This design was run with modified .lib files in place of the original ASAP7 PDK's. Gate delays, capacitances and power were changed (see the excerpt below), so these are not the results of the original ASAP7. The PDK's .lef, .gds and wire RC files are unchanged.

==> src/rtl/axi_arb_pkg.sv <==
// Shared types and constants for the AXI read-channel arbiter.
//   arb_state_e : arbiter FSM states
//   FIXED/INCR/WRAP : AXI burst-type encodings
//   idx_width() : width of a requester index for n requesters
package axi_arb_pkg;

  typedef enum logic [1:0] {
    IDLE = 2'd0,
    ADDR = 2'd1,
    DATA = 2'd2
  } arb_state_e;

  localparam logic [1:0] FIXED = 2'b00;
  localparam logic [1:0] INCR  = 2'b01;
  localparam logic [1:0] WRAP  = 2'b10;

  // Index width for n requesters; never less than one bit.
  function automatic int unsigned idx_width(input int unsigned n);
    return (n < 2) ? 1 : $clog2(n);
  endfunction

endpackage

==> src/rtl/axi_read_arbiter_rr_picker.sv <==
// Combinational round-robin picker.
//   req   : request vector
//   ptr   : highest-priority position for this pick
//   grant : one-hot winner (zero when no request)
//   idx   : index of the winner
//   any   : at least one request present
module rr_picker #(
  parameter int unsigned N  = 4,
  parameter int unsigned IW = 2
) (
  input  logic [N-1:0]  req,
  input  logic [IW-1:0] ptr,
  output logic [N-1:0]  grant,
  output logic [IW-1:0] idx,
  output logic          any
);

  // Scan from ptr upward, wrapping modulo N; first hit wins.
  always_comb begin
    int unsigned pos;
    grant = '0;
    idx   = '0;
    any   = 1'b0;
    pos   = 0;
    for (int unsigned k = 0; k < N; k++) begin
      pos = (32'(ptr) + k) % N;
      if (!any && req[pos]) begin
        any        = 1'b1;
        grant[pos] = 1'b1;
        idx        = IW'(pos);
      end
    end
  end

endmodule

==> src/rtl/axi_read_arbiter.sv <==
// Round-robin arbiter sharing one AXI read channel (AR + R) between NREQ
// requesters, one outstanding burst at a time.
//   clk, resetn          : clock, asynchronous active-low reset
//   req_ar*              : packed per-requester AR fields, requester i at [i*W +: W]
//   req_arvalid/arready  : per-requester AR handshake (arready one-hot, IDLE only)
//   req_rdata/rlast      : broadcast R payload
//   req_rvalid/rready    : per-requester R handshake, steered to grant_id
//   m_ar*, m_r*          : master-side AXI read channel
//   grant_id, busy       : current owner and in-flight indication
//   proto_err            : sticky beat-count / rlast mismatch flag
module axi_read_arbiter
  import axi_arb_pkg::*;
#(
  parameter int unsigned NREQ = 4,
  parameter int unsigned AW   = 32,
  parameter int unsigned DW   = 64,
  parameter int unsigned IW   = idx_width(NREQ)
) (
  input  logic              clk,
  input  logic              resetn,
  input  logic [NREQ*AW-1:0] req_araddr,
  input  logic [NREQ*8-1:0] req_arlen,
  input  logic [NREQ*3-1:0] req_arsize,
  input  logic [NREQ*2-1:0] req_arburst,
  input  logic [NREQ-1:0]   req_arvalid,
  output logic [NREQ-1:0]   req_arready,
  output logic [DW-1:0]     req_rdata,
  output logic              req_rlast,
  output logic [NREQ-1:0]   req_rvalid,
  input  logic [NREQ-1:0]   req_rready,
  output logic [AW-1:0]     m_araddr,
  output logic [7:0]        m_arlen,
  output logic [2:0]        m_arsize,
  output logic [1:0]        m_arburst,
  output logic              m_arvalid,
  input  logic              m_arready,
  input  logic [DW-1:0]     m_rdata,
  input  logic              m_rlast,
  input  logic              m_rvalid,
  output logic              m_rready,
  output logic [IW-1:0]     grant_id,
  output logic              busy,
  output logic              proto_err
);

  localparam int unsigned LW = 8;
  localparam int unsigned SW = 3;
  localparam int unsigned BW = 2;

  arb_state_e      state, state_nxt;
  logic [IW-1:0]   rr_ptr;
  logic [LW-1:0]   beat_cnt;
  logic [NREQ-1:0] pick_grant;
  logic [IW-1:0]   pick_idx;
  logic            pick_any;
  logic            accept;
  logic            beat;
  logic            rready_sel;

  logic [AW-1:0] addr_arr  [NREQ];
  logic [LW-1:0] len_arr   [NREQ];
  logic [SW-1:0] size_arr  [NREQ];
  logic [BW-1:0] burst_arr [NREQ];

  // Unpack the flat request buses into per-requester arrays.
  for (genvar i = 0; i < NREQ; i++) begin : g_unpack
    assign addr_arr[i]  = req_araddr[i*AW +: AW];
    assign len_arr[i]   = req_arlen[i*LW +: LW];
    assign size_arr[i]  = req_arsize[i*SW +: SW];
    assign burst_arr[i] = req_arburst[i*BW +: BW];
  end

  rr_picker #(
    .N  (NREQ),
    .IW (IW)
  ) u_picker (
    .req   (req_arvalid),
    .ptr   (rr_ptr),
    .grant (pick_grant),
    .idx   (pick_idx),
    .any   (pick_any)
  );

  // FSM state register.
  always_ff @(posedge clk or negedge resetn) begin
    if (!resetn) state <= IDLE;
    else         state <= state_nxt;
  end

  // Next state and handshake decode. arready is gated by resetn so no
  // requester sees an acceptance while reset is held.
  always_comb begin
    state_nxt   = state;
    req_arready = '0;
    req_rvalid  = '0;
    m_arvalid   = 1'b0;
    rready_sel  = 1'b0;
    accept      = 1'b0;
    beat        = 1'b0;
    case (state)
      IDLE: begin
        if (pick_any && resetn) begin
          req_arready = pick_grant;
          accept      = 1'b1;
          state_nxt   = ADDR;
        end
      end
      ADDR: begin
        m_arvalid = 1'b1;
        if (m_arready) state_nxt = DATA;
      end
      DATA: begin
        rready_sel           = req_rready[grant_id];
        req_rvalid[grant_id] = m_rvalid;
        beat                 = m_rvalid & rready_sel;
        if (beat && m_rlast) state_nxt = IDLE;
      end
      default: state_nxt = IDLE;
    endcase
  end

  assign m_rready  = rready_sel;
  assign req_rdata = m_rdata;
  assign req_rlast = m_rlast;
  assign busy      = (state != IDLE);

  // AR capture, owner tracking, beat checking and round-robin pointer.
  always_ff @(posedge clk or negedge resetn) begin
    if (!resetn) begin
      m_araddr  <= '0;
      m_arlen   <= '0;
      m_arsize  <= '0;
      m_arburst <= '0;
      grant_id  <= '0;
      rr_ptr    <= '0;
      beat_cnt  <= '0;
      proto_err <= 1'b0;
    end else begin
      if (accept) begin
        m_araddr  <= addr_arr[pick_idx];
        m_arlen   <= len_arr[pick_idx];
        m_arsize  <= size_arr[pick_idx];
        m_arburst <= burst_arr[pick_idx];
        grant_id  <= pick_idx;
        beat_cnt  <= len_arr[pick_idx];
      end
      if (beat) begin
        if (m_rlast) begin
          if (beat_cnt != '0) proto_err <= 1'b1;
          rr_ptr <= (grant_id == IW'(NREQ - 1)) ? '0 : grant_id + IW'(1);
        end else begin
          // Counter holds at zero on overrun; only the flag records it.
          if (beat_cnt == '0) proto_err <= 1'b1;
          else                beat_cnt  <= beat_cnt - LW'(1);
        end
      end
    end
  end

endmodule

==> config.mk <==
export PLATFORM = asap7
export DESIGN_NAME = axi_read_arbiter
export DESIGN_NICKNAME = d
export VERILOG_FILES = /design/src/rtl/axi_arb_pkg.sv /design/src/rtl/axi_read_arbiter_rr_picker.sv /design/src/rtl/axi_read_arbiter.sv
export SDC_FILE = /design/constraint.sdc
export NUM_CORES = 1
export LEC_CHECK = 0
export BUFFER_PORTS_ARGS = -buffer_cell BUFx3_ASAP7_75t_R
export CAP_MARGIN = 20
export CORE_MARGIN = 1
export CORE_UTILIZATION = 45
export CORNER = TC
export DETAILED_ROUTE_END_ITERATION = 7
export GPL_TIMING_DRIVEN = 0
export PLACE_DENSITY = 0.84
export SYNTH_ARGS = -nofsm -noshare
export SYNTH_HDL_FRONTEND = slang
export SYNTH_SLANG_ARGS = --single-unit
export TC_NLDM_LIB_FILES = /design/modified/asap7sc7p5t_AO_RVT_TT_nldm_211120.lib /design/modified/asap7sc7p5t_INVBUF_RVT_TT_nldm_220122.lib /design/modified/asap7sc7p5t_OA_RVT_TT_nldm_211120.lib /design/modified/asap7sc7p5t_SIMPLE_RVT_TT_nldm_211120.lib /design/modified/asap7sc7p5t_SEQ_RVT_TT_nldm_220123.lib
==> constraint.sdc <==
# times in ps, capacitances in fF
create_clock -name clk -period 655 [get_ports clk]
set_clock_uncertainty 10 [all_clocks]
set_input_delay 65.5 -clock clk [delete_from_list [all_inputs] [get_ports clk]]
set_output_delay 65.5 -clock clk [all_outputs]
set_load 2 [all_outputs]
==> asap7_excerpts/config.mk <==
# Some lines of asap7/config.mk
# The design's config.mk overrides what is set with ?=.
export DONT_USE_CELLS          = *x1p*_ASAP7* *xp*_ASAP7*
export DONT_USE_CELLS          += SDF* ICG*
export PLACE_DENSITY ?= 0.60
export MIN_ROUTING_LAYER       ?= M2
export MIN_CLK_ROUTING_LAYER   ?= M4
export MAX_ROUTING_LAYER       ?= M7
==> asap7_excerpts/tech.lef <==
# Some lines of asap7/lef/asap7_tech_1x_201209.lef
LAYER M2
  TYPE ROUTING ;
  DIRECTION HORIZONTAL ;
  WIDTH 0.018 ;
  PITCH 0.045 0.036 ;
END M2
LAYER M3
  TYPE ROUTING ;
  DIRECTION VERTICAL ;
  PITCH 0.036 ;
  WIDTH 0.018 ;
END M3
LAYER M4
  TYPE ROUTING ;
  DIRECTION HORIZONTAL ;
  PITCH 0.048 ;
  WIDTH 0.024 ;
END M4
LAYER M5
  TYPE ROUTING ;
  DIRECTION VERTICAL ;
  PITCH 0.048 ;
  WIDTH 0.024 ;
END M5
LAYER M6
  TYPE ROUTING ;
  DIRECTION HORIZONTAL ;
  PITCH 0.064 ;
  WIDTH 0.032 ;
END M6
LAYER M7
  TYPE ROUTING ;
  DIRECTION VERTICAL ;
  PITCH 0.064 ;
  WIDTH 0.032 ;
  TYPE ROUTING ;
  DIRECTION VERTICAL ;
END M7
# Some lines of asap7/lef/asap7sc7p5t_28_R_1x_220121a.lef
SITE asap7sc7p5t
  CLASS CORE ;
  SIZE 0.054 BY 0.270 ;
END asap7sc7p5t
==> asap7_excerpts/setRC.tcl <==
# Some lines of asap7/setRC.tcl
# Resistance in kohm and capacitance in fF, per um of wire. Final timing uses extracted values instead.
set_layer_rc -layer M2 -resistance 4.62311E-02 -capacitance 1.84542E-01
set_layer_rc -layer M3 -resistance 3.63251E-02 -capacitance 1.53955E-01
set_layer_rc -layer M4 -resistance 2.03083E-02 -capacitance 1.89434E-01
set_layer_rc -layer M5 -resistance 1.93005E-02 -capacitance 1.71593E-01
set_layer_rc -layer M6 -resistance 1.18619E-02 -capacitance 1.76146E-01
set_layer_rc -layer M7 -resistance 1.25311E-02 -capacitance 1.47030E-01
set_wire_rc -signal -resistance 3.23151E-02 -capacitance 1.73323E-01
set_wire_rc -clock -resistance 5.13971E-02 -capacitance 1.44549E-01
==> asap7_excerpts/modified/cells.lib <==
/* modified .lib (not the original values) */
/* An excerpt, not the whole library; the values are the modified ones that the flow read. Cells:
   for some kinds of gate, the type with the most total area after synthesis. Some cells of the
   worst setup path after layout are included. Some of that path's arcs have their delay table, with
   only the index points near the path's slews and loads. Where several tables fit an arc's edges,
   the slowest sets its delay; tables that set no delay on this path are left out. The other tables
   are samples, cut to their first index points. Units and nominal conditions, the same in each
   file, are given once. Other cells, attributes and tables are omitted. */
/* /design/modified/asap7sc7p5t_AO_RVT_TT_nldm_211120.lib (modified) */
library (asap7sc7p5t_AO_RVT_TT_nldm_211120) {
  delay_model : table_lookup;
  capacitive_load_unit (1,ff);
  leakage_power_unit : "1pW";
  time_unit : "1ps";
  voltage_unit : "1V";
  input_threshold_pct_fall : 50;
  input_threshold_pct_rise : 50;
  nom_voltage : 0.7;
  output_threshold_pct_fall : 50;
  output_threshold_pct_rise : 50;
  slew_lower_threshold_pct_fall : 10;
  slew_lower_threshold_pct_rise : 10;
  slew_upper_threshold_pct_fall : 90;
  slew_upper_threshold_pct_rise : 90;
  lu_table_template (delay_template_7x7_x1) {
    variable_1 : input_net_transition;
    variable_2 : total_output_net_capacitance;
  }
  cell (AO33x2_ASAP7_75t_R) {
    area : 0.1458;
    leakage_power () {
      value : 111.242;
    }
    pin (Y) {
      direction : output;
      function : "(A1 * A2 * A3) + (B1 * B2 * B3)";
    }
    pin (A1) {
      direction : input;
      capacitance : 0.502541;
    }
    pin (A2) {
      direction : input;
      capacitance : 0.437545;
    }
    pin (A3) {
      direction : input;
      capacitance : 0.471408;
    }
    pin (B1) {
      direction : input;
      capacitance : 0.535955;
    }
    pin (B2) {
      direction : input;
      capacitance : 0.477246;
    }
    pin (B3) {
      direction : input;
      capacitance : 0.498815;
    }
  }
  cell (AOI221x1_ASAP7_75t_R) {
    area : 0.20412;
    pin (Y) {
      direction : output;
      function : "(!A1 * !B1 * !C) + (!A1 * !B2 * !C) + (!A2 * !B1 * !C) + (!A2 * !B2 * !C)";
      timing () {
        related_pin : "A2";
        timing_sense : negative_unate;
        timing_type : combinational;
        when : "(A1 * B1 * !B2 * !C)";
        cell_rise (delay_template_7x7_x1) {
          index_1 ("10, 20");
          index_2 ("5.76, 11.52");
          values ( \
            "52.3047, 90.8721", \
            "55.0372, 93.6076" \
          );
        }
      }
    }
    pin (A1) {
      direction : input;
      capacitance : 0.899923;
    }
    pin (A2) {
      direction : input;
      capacitance : 0.852171;
    }
    pin (B1) {
      direction : input;
      capacitance : 0.899599;
    }
    pin (B2) {
      direction : input;
      capacitance : 0.857927;
    }
    pin (C) {
      direction : input;
      capacitance : 0.886639;
    }
  }
}
/* /design/modified/asap7sc7p5t_INVBUF_RVT_TT_nldm_220122.lib (modified) */
library (asap7sc7p5t_INVBUF_RVT_TT_nldm_211120) {
  lu_table_template (delay_template_7x7_x1) {
    variable_1 : input_net_transition;
    variable_2 : total_output_net_capacitance;
  }
  power_lut_template (power_template_7x7_x1) {
    variable_1 : input_transition_time;
    variable_2 : total_output_net_capacitance;
  }
  cell (BUFx2_ASAP7_75t_R) {
    area : 0.0729;
    leakage_power () {
      value : 95.4982;
    }
    pin (Y) {
      direction : output;
      function : "A";
      timing () {
        related_pin : "A";
        timing_sense : positive_unate;
        timing_type : combinational;
        cell_rise (delay_template_7x7_x1) {
          index_1 ("20, 40, 80, 160");
          index_2 ("11.52, 23.04");
          values ( \
            "49.4959, 75.8044", \
            "55.9784, 82.2195", \
            "64.6658, 90.9688", \
            "76.2919, 102.623" \
          );
        }
      }
      internal_power () {
        related_pin : "A";
        rise_power (power_template_7x7_x1) {
          index_1 ("5, 10");
          index_2 ("1.44, 2.88, 5.76");
          values ( \
            "0.281545, 0.295008, 0.307167", \
            "0.27564, 0.287986, 0.301754" \
          );
        }
      }
    }
    pin (A) {
      direction : input;
      capacitance : 0.801418;
    }
  }
  cell (INVx1_ASAP7_75t_R) {
    area : 0.04374;
    leakage_power () {
      value : 36.3227;
    }
    pin (Y) {
      direction : output;
      function : "!A";
      timing () {
        related_pin : "A";
        timing_sense : negative_unate;
        timing_type : combinational;
        cell_fall (delay_template_7x7_x1) {
          index_1 ("40, 80, 160, 320");
          index_2 ("1.44, 2.88, 5.76, 11.52");
          values ( \
            "26.3774, 36.3831, 51.8725, 79.4094", \
            "35.1025, 49.131, 69.7709, 100.694", \
            "46.2336, 65.6609, 94.3179, 136.351", \
            "59.9384, 86.7059, 126.286, 184.523" \
          );
        }
      }
    }
    pin (A) {
      direction : input;
      capacitance : 0.880298;
    }
  }
}
/* /design/modified/asap7sc7p5t_OA_RVT_TT_nldm_211120.lib (modified) */
library (asap7sc7p5t_OA_RVT_TT_nldm_211120) {
  lu_table_template (delay_template_7x7_x1) {
    variable_1 : input_net_transition;
    variable_2 : total_output_net_capacitance;
  }
  cell (OA21x2_ASAP7_75t_R) {
    area : 0.10206;
    leakage_power () {
      value : 151.149;
    }
    pin (Y) {
      direction : output;
      function : "(A1 * B) + (A2 * B)";
      timing () {
        related_pin : "A1";
        timing_sense : positive_unate;
        timing_type : combinational;
        cell_rise (delay_template_7x7_x1) {
          index_1 ("5, 10, 20");
          index_2 ("1.44, 2.88, 5.76");
          values ( \
            "33.6558, 39.5403, 49.7538", \
            "36.0826, 41.963, 52.1638", \
            "41.3645, 47.1557, 57.3744" \
          );
        }
      }
    }
    pin (A1) {
      direction : input;
      capacitance : 0.576871;
    }
    pin (A2) {
      direction : input;
      capacitance : 0.608287;
    }
    pin (B) {
      direction : input;
      capacitance : 0.59556;
    }
  }
}
/* /design/modified/asap7sc7p5t_SIMPLE_RVT_TT_nldm_211120.lib (modified) */
library (asap7sc7p5t_SIMPLE_RVT_TT_nldm_211120) {
  lu_table_template (delay_template_7x7_x1) {
    variable_1 : input_net_transition;
    variable_2 : total_output_net_capacitance;
  }
  power_lut_template (power_template_7x7_x1) {
    variable_1 : input_transition_time;
    variable_2 : total_output_net_capacitance;
  }
  cell (AND2x2_ASAP7_75t_R) {
    area : 0.08748;
    leakage_power () {
      value : 152.782;
    }
    pin (Y) {
      direction : output;
      function : "(A * B)";
      timing () {
        related_pin : "A";
        timing_sense : positive_unate;
        timing_type : combinational;
        cell_fall (delay_template_7x7_x1) {
          index_1 ("80, 160");
          index_2 ("1.44, 2.88, 5.76");
          values ( \
            "47.8909, 51.8099, 58.1834", \
            "63.8679, 68.2055, 74.9687" \
          );
        }
      }
    }
    pin (A) {
      direction : input;
      capacitance : 0.565491;
    }
    pin (B) {
      direction : input;
      capacitance : 0.615797;
    }
  }
  cell (NAND2x1_ASAP7_75t_R) {
    area : 0.08748;
    leakage_power () {
      value : 55.6537;
    }
    pin (Y) {
      direction : output;
      function : "(!A) + (!B)";
      timing () {
        related_pin : "B";
        timing_sense : negative_unate;
        timing_type : combinational;
        cell_fall (delay_template_7x7_x1) {
          index_1 ("40, 80");
          index_2 ("0.72, 1.44");
          values ( \
            "20.5169, 26.8697", \
            "25.4099, 34.0068" \
          );
        }
      }
      internal_power () {
        related_pin : "B";
        rise_power (power_template_7x7_x1) {
          index_1 ("5, 10");
          index_2 ("0.72, 1.44, 2.88");
          values ( \
            "0.234613, 0.243946, 0.251505", \
            "0.225383, 0.232695, 0.241153" \
          );
        }
      }
    }
    pin (A) {
      direction : input;
      capacitance : 0.990183;
    }
    pin (B) {
      direction : input;
      capacitance : 0.990331;
    }
  }
  cell (NOR2x1_ASAP7_75t_R) {
    area : 0.08748;
    leakage_power () {
      value : 84.5247;
    }
    pin (Y) {
      direction : output;
      function : "(!A * !B)";
      timing () {
        related_pin : "A";
        timing_sense : negative_unate;
        timing_type : combinational;
        cell_rise (delay_template_7x7_x1) {
          index_1 ("5, 10");
          index_2 ("0.72, 1.44, 2.88");
          values ( \
            "17.6627, 23.0021, 33.5207", \
            "20.5242, 25.9057, 36.4791" \
          );
        }
      }
    }
    pin (A) {
      direction : input;
      capacitance : 1.04141;
    }
    pin (B) {
      direction : input;
      capacitance : 1.05787;
    }
  }
  cell (OR3x1_ASAP7_75t_R) {
    area : 0.08748;
    leakage_power () {
      value : 106.689;
    }
    pin (Y) {
      direction : output;
      function : "(A) + (B) + (C)";
      timing () {
        related_pin : "A";
        timing_sense : positive_unate;
        timing_type : combinational;
        cell_rise (delay_template_7x7_x1) {
          index_1 ("5, 10, 20");
          index_2 ("0.72, 1.44");
          values ( \
            "22.751, 27.9841", \
            "25.6165, 30.8397", \
            "30.5327, 35.7686" \
          );
        }
      }
    }
    pin (A) {
      direction : input;
      capacitance : 0.780792;
    }
    pin (B) {
      direction : input;
      capacitance : 0.730042;
    }
    pin (C) {
      direction : input;
      capacitance : 0.730419;
    }
  }
  cell (TIEHIx1_ASAP7_75t_R) {
    area : 0.04374;
    leakage_power () {
      value : 0.569941;
    }
    pin (H) {
      direction : output;
      function : "1";
    }
  }
  cell (XNOR2x2_ASAP7_75t_R) {
    area : 0.16038;
    leakage_power () {
      value : 250.729;
    }
    pin (Y) {
      direction : output;
      function : "(A * B) + (!A * !B)";
      timing () {
        related_pin : "A";
        timing_sense : positive_unate;
        timing_type : combinational;
        when : "B";
        cell_rise (delay_template_7x7_x1) {
          index_1 ("5, 10, 20");
          index_2 ("1.44, 2.88, 5.76");
          values ( \
            "25.4723, 29.7711, 37.1535", \
            "26.8153, 31.1136, 38.4975", \
            "29.4304, 33.7144, 41.0708" \
          );
        }
      }
    }
    pin (A) {
      direction : input;
      capacitance : 1.18664;
    }
    pin (B) {
      direction : input;
      capacitance : 1.14722;
    }
  }
}
/* /design/modified/asap7sc7p5t_SEQ_RVT_TT_nldm_220123.lib (modified) */
library (asap7sc7p5t_SEQ_RVT_TT_nldm_220123) {
  lu_table_template (delay_template_7x7) {
    variable_1 : input_net_transition;
    variable_2 : total_output_net_capacitance;
  }
  power_lut_template (passive_power_template_7x1) {
    variable_1 : input_transition_time;
  }
  cell (DFFASRHQNx1_ASAP7_75t_R) {
    area : 0.37908;
    leakage_power () {
      value : 288.555;
    }
    pin (QN) {
      direction : output;
      function : "IQN";
      timing () {
        related_pin : "CLK";
        timing_sense : non_unate;
        timing_type : rising_edge;
        cell_rise (delay_template_7x7) {
          index_1 ("20, 40, 80");
          index_2 ("5.76, 11.52");
          values ( \
            "111.14, 143.215", \
            "118.503, 150.546", \
            "128.934, 161" \
          );
        }
      }
    }
    pin (CLK) {
      direction : input;
      capacitance : 0.509189;
      internal_power () {
        when : "(!D * !RESETN * !SETN * !QN)";
        rise_power (passive_power_template_7x1) {
          index_1 ("5, 10");
          values ( \
            "0.304396, 0.301083" \
          );
        }
      }
    }
    pin (D) {
      direction : input;
      capacitance : 0.617847;
    }
    pin (RESETN) {
      direction : input;
      capacitance : 0.813769;
    }
    pin (SETN) {
      direction : input;
      capacitance : 1.1874;
    }
    ff (IQN,IQNN) {
      clear : "!SETN";
      clocked_on : "CLK";
      next_state : "!D";
      preset : "!RESETN";
    }
  }
}
# results with the modified .lib
; Use of the excerpt's cells after synthesis
[synth_cells_by_type]
columns = cell, n, total_area_um2
row1 = DFFASRHQNx1, 60, 22.745
row2 = NAND2x1, 153, 13.384
row3 = BUFx2, 99, 7.217
row4 = AO33x2, 37, 5.395
row5 = AND2x2, 55, 4.811
row6 = INVx1, 60, 2.624
row7 = OA21x2, 20, 2.041
row8 = OR3x1, 13, 1.137
row9 = NOR2x1, 5, 0.437
row10 = XNOR2x2, 2, 0.321
row11 = AOI221x1, 1, 0.204
row12 = TIEHIx1, 1, 0.044
row13 = other types (18), 101, 11.256
row14 = all cells, 607, 71.617

; Worst setup path after layout, arc by arc
; With extracted wires. A load is pins plus wire; the timer also models wire resistance, so a delay can differ from the table's value at that load.
[layout_launch]
path_kind = reg-to-reg
launch_clock_arrival_ps = 77.3
[layout_path_arcs]
columns = cell, arc, edge_in_out, wire_delay_in_ps, in_slew_ps, load_fF, arc_delay_ps, t_out_ps
row1 = DFFASRHQNx1, CLK->QN, rise->rise, 0.0, 23.1, 8.77, 127.9, 205.2
row2 = INVx1, A->Y, rise->fall, 2.2, 121.7, 4.63, 72.6, 280.0
row3 = AND2x2, A->Y, fall->fall, 0.1, 90.6, 1.46, 50.1, 330.2
row4 = AOI221x1, A2->Y, fall->rise, 0.1, 14.6, 9.07, 74.9, 405.2
row5 = BUFx2, A->Y, rise->rise, 0.8, 151.3, 11.93, 74.2, 480.1
row6 = BUFx2, A->Y, rise->rise, 4.2, 71.2, 11.62, 62.6, 546.9
row7 = NAND2x1, B->Y, rise->fall, 0.9, 66.0, 1.18, 28.6, 576.4
row8 = AO33x2, A3->Y, fall->fall, 0.2, 34.9, 1.85, 59.3, 635.8
row9 = AOI21x1, B->Y, fall->rise, 0.3, 19.9, 0.75, 17.3, 653.5
[layout_capture]
arrival_ps = 653.6
required_ps = 697.5
slack_ps = 43.9

# results with the modified .lib
==> impl_metrics.json <==
{
  "run_status": "finished, final reports clean",
  "final_common_cell": "BUFx3_ASAP7_75t_R",
  "clk_path_buf_depth": 2,
  "worst_path_most_repeated_cell": "BUFx2_ASAP7_75t_R",
  "crit-reg2reg-launch": "rr_ptr[1]$_DFFE_PN0P_",
  "postSynthRegisterBits": 60,
  "initial_core_util": 0.458,
  "timing.critical_path.cells": "INVx1 > AND2x2 > AOI221x1 > BUFx2 > BUFx2 > NAND2x1 > AO33x2 > AOI21x1",
  "layout_min_cycle_time_ps": 611,
  "num_io_pins": 381,
  "cts_setup_buffers": 0,
  "fin_crit_sh": 0.933,
  "avgViaCountPerCell": 6.58,
  "route.antenna.remaining_nets": 0,
  "slew_viol_final": 0,
  "synth_sequential_area_ratio": 0.318,
  "timing.setup.tns_ps": 0,
  "setup_repair_after_global_routing_missed_its_margin": "false",
  "grt_pass1_vias": 7078,
  "clk_latency_ps": 78,
  "detailroute.wirelength.m4_um": 424,
  "cts_tree": "done",
  "cap_violations": 0,
  "placement.io_buffers": 316,
  "critPathCaptureType": "flop",
  "worst_setup_path_start_kind": "flop",
  "grt.overflow.total": 0,
  "cellLeakagePower_nw": 67.3,
  "layout-drive-gt1-share": 0.563,
  "buf_inv_on_cp": 3,
  "drt_first_iter_violations": 145,
  "layout.cells.most_common_list": "316 x BUFx3_ASAP7_75t_R, 153 x NAND2x1_ASAP7_75t_R, 105 x BUFx2_ASAP7_75t_R",
  "postSynthAreaPerCell_um2": 0.118,
  "htree_levels": 3,
  "timing.final.setup_violations": 0,
  "fill_cells": 896,
  "yosys_most_used_dff": "DFFASRHQNx1_ASAP7_75t_R",
  "max_stage_delay_ps": 128,
  "detail_route.wl_per_cell_um": 2.17,
  "postSynthCellCount": 607,
  "drt_drc_violations_left": 0,
  "gp_congestion": 0.580,
  "worst_setup_path_startpoint": "rr_ptr[1]$_DFFE_PN0P_",
  "critical_path.top_delay_family": "buffers and inverters",
  "count_of_clock_tree_sinks": 60,
  "synth.yosys.warnings": 1,
  "wl_m3_um": 1020,
  "cts.root.buffer_cell": "BUFx4_ASAP7_75t_R",
  "synth_area_um2": 71.6,
  "hold_class": "in2async",
  "clk_pin_slew_worst_paths_ps": 25,
  "power-per-cell-area_nw_per_um2": 9260,
  "die_height_um": 14.6,
  "timing_hold_violations_final": 0,
  "antenna-diode-count": 0,
  "fp_rows": 46,
  "vias": 7181,
  "cp_data_arrival_time_ps": 654,
  "power.total_mw": 0.983,
  "nNetsFinal": 1252,
  "worstPathMaxFanout": 10,
  "detailedPlacementHpwl_um": 1970,
  "max-slew-margin-rel": 0.194,
  "groute.usage.overall": 0.133,
  "cts.repair.resized": 0,
  "design.core.area_um2": 156,
  "wl_m2_um": 688,
  "postRouteWirelength_um": 2370,
  "maximum_number_of_pins_on_one_net_before_global_route_repair": 62,
  "path_class": "reg2reg",
  "required_ps": 697,
  "cts_buffers": 9,
  "max_clock_freq_mhz": 1640,
  "worstMarginPinSlew_ps": 258,
  "syn_to_final_growth_pct": 48.3,
  "detail_route.first_pass.iterations": 4,
  "floorplan.die.width_um": 14.6,
  "vdd.ir_drop.worst_v": 0.00256,
  "grt_pass1_wl_um": 3530,
  "cp_slowest_cell": "DFFASRHQNx1_ASAP7_75t_R",
  "async_reset_ff_frac": 1.00,
  "die_area_um2": 214,
  "synth_cell_types": 30
}
## layout make-up
| cell class | instances | area, um^2 | area share |
|---|---|---|---|
| tap | 92 | 2.68 | 0.0253 |
| multi-input combinational | 386 | 38.9 | 0.366 |
| clock buffer | 16 | 1.56 | 0.0147 |
| buffer | 99 | 7.22 | 0.0679 |
| timing repair buffer | 318 | 27.8 | 0.262 |
| tie | 60 | 2.62 | 0.0247 |
| inverter | 61 | 2.71 | 0.0255 |
| sequential | 60 | 22.7 | 0.214 |
## report_power, final
| part | switching (mW) | leakage, nW | internal, mW | total (mW) |
|---|---|---|---|---|
| clock | 0.0436 | 1.24 | 0.0637 | 0.107 |
| sequential | 0.0533 | 10.9 | 0.213 | 0.266 |
| combinational | 0.264 | 55.1 | 0.346 | 0.610 |
| total | 0.361 | 67.3 | 0.622 | 0.983 |
## flip-flops by register name, summed over array words and instances (netlist names)
| signal | count |
|---|---|
| m_arsize | 3 |
| beat_cnt | 8 |
| m_araddr | 32 |
| grant_id | 2 |
| state | 2 |
| proto_err | 1 |
| m_arlen | 8 |
| rr_ptr | 2 |
| m_arburst | 2 |
## metal layers
metal / part of all wire / global-route usage
M4: 0.18 / 0.0841
M5: 0.10 / 0.0797
M7: 0 / 0
M3: 0.43 / 0.242
M2: 0.29 / 0.256
M6: 0 / 0
## synth_stat cells, types with 2 or more instances
cell type	number	area share
AND2x2_ASAP7_75t_R	55	0.067
AND3x1_ASAP7_75t_R	7	0.0086
AND4x1_ASAP7_75t_R	7	0.010
AO21x1_ASAP7_75t_R	9	0.011
AO221x1_ASAP7_75t_R	2	0.0041
AO22x1_ASAP7_75t_R	3	0.0055
AO33x2_ASAP7_75t_R	37	0.075
AOI21x1_ASAP7_75t_R	44	0.072
BUFx2_ASAP7_75t_R	99	0.10
DFFASRHQNx1_ASAP7_75t_R	60	0.32
INVx1_ASAP7_75t_R	60	0.037
NAND2x1_ASAP7_75t_R	153	0.19
NOR2x1_ASAP7_75t_R	5	0.0061
OA211x2_ASAP7_75t_R	5	0.0081
OA21x2_ASAP7_75t_R	20	0.029
OAI21x1_ASAP7_75t_R	5	0.0081
OR2x2_ASAP7_75t_R	4	0.0049
OR3x1_ASAP7_75t_R	13	0.016
OR4x1_ASAP7_75t_R	7	0.010
XNOR2x2_ASAP7_75t_R	2	0.0045
## cells by family after synthesis
family / Yosys count / synth area share
XOR/XNOR: 3 / 0.00672
flip-flops: 60 / 0.318
AND/OR/NAND/NOR: 254 / 0.315
buffers and inverters: 160 / 0.139
other: 1 / 0.000611
AO/OA/AOI/OAI: 129 / 0.221
## per-stage QoR
step	setup WS, ps	util	hold slack [ps]	std cells	cell area (um^2)
floorplan	125	-	27.6	666	74.2
global placement	52.4	0.669	68.9	1074	105
detailed placement	49.3	0.669	69.0	1074	105
CTS	50.5	0.679	0.647	1091	106
global route	22.6	0.680	14.1	1092	106
finish	43.9	0.680	13.0	1092	106
## repair_timing
action | in CTS | in global routing
endpoints found under the hold margin | 1 | 3
setup endpoints to repair | 0 | 0
hold buffers | 1 | 1
## worst register-to-register path, stage by stage (launching register included)
cell                     delay, ps
DFFASRHQNx1_ASAP7_75t_R        128
INVx1_ASAP7_75t_R               75
AND2x2_ASAP7_75t_R              50
AOI221x1_ASAP7_75t_R            75
BUFx2_ASAP7_75t_R               75
BUFx2_ASAP7_75t_R               67
NAND2x1_ASAP7_75t_R             30
AO33x2_ASAP7_75t_R              59
AOI21x1_ASAP7_75t_R             18
## worst paths after layout
path,endpoint,slack (ps),depth (start not counted)
hold / removal,m_arsize[1]$_DFFE_PN0P_,13,2
setup / recovery,m_araddr[30]$_DFFE_PN0P_,44,8
hold reg to reg,m_araddr[12]$_DFFE_PN0P_,68,1
setup reg to reg,m_araddr[30]$_DFFE_PN0P_,44,8
min in group clk,state[1]$_DFFE_PN0P_,18,3
max in group asynchronous,beat_cnt[1]$_DFF_PN0_,549,2
(Power assumes the default switching activity.)
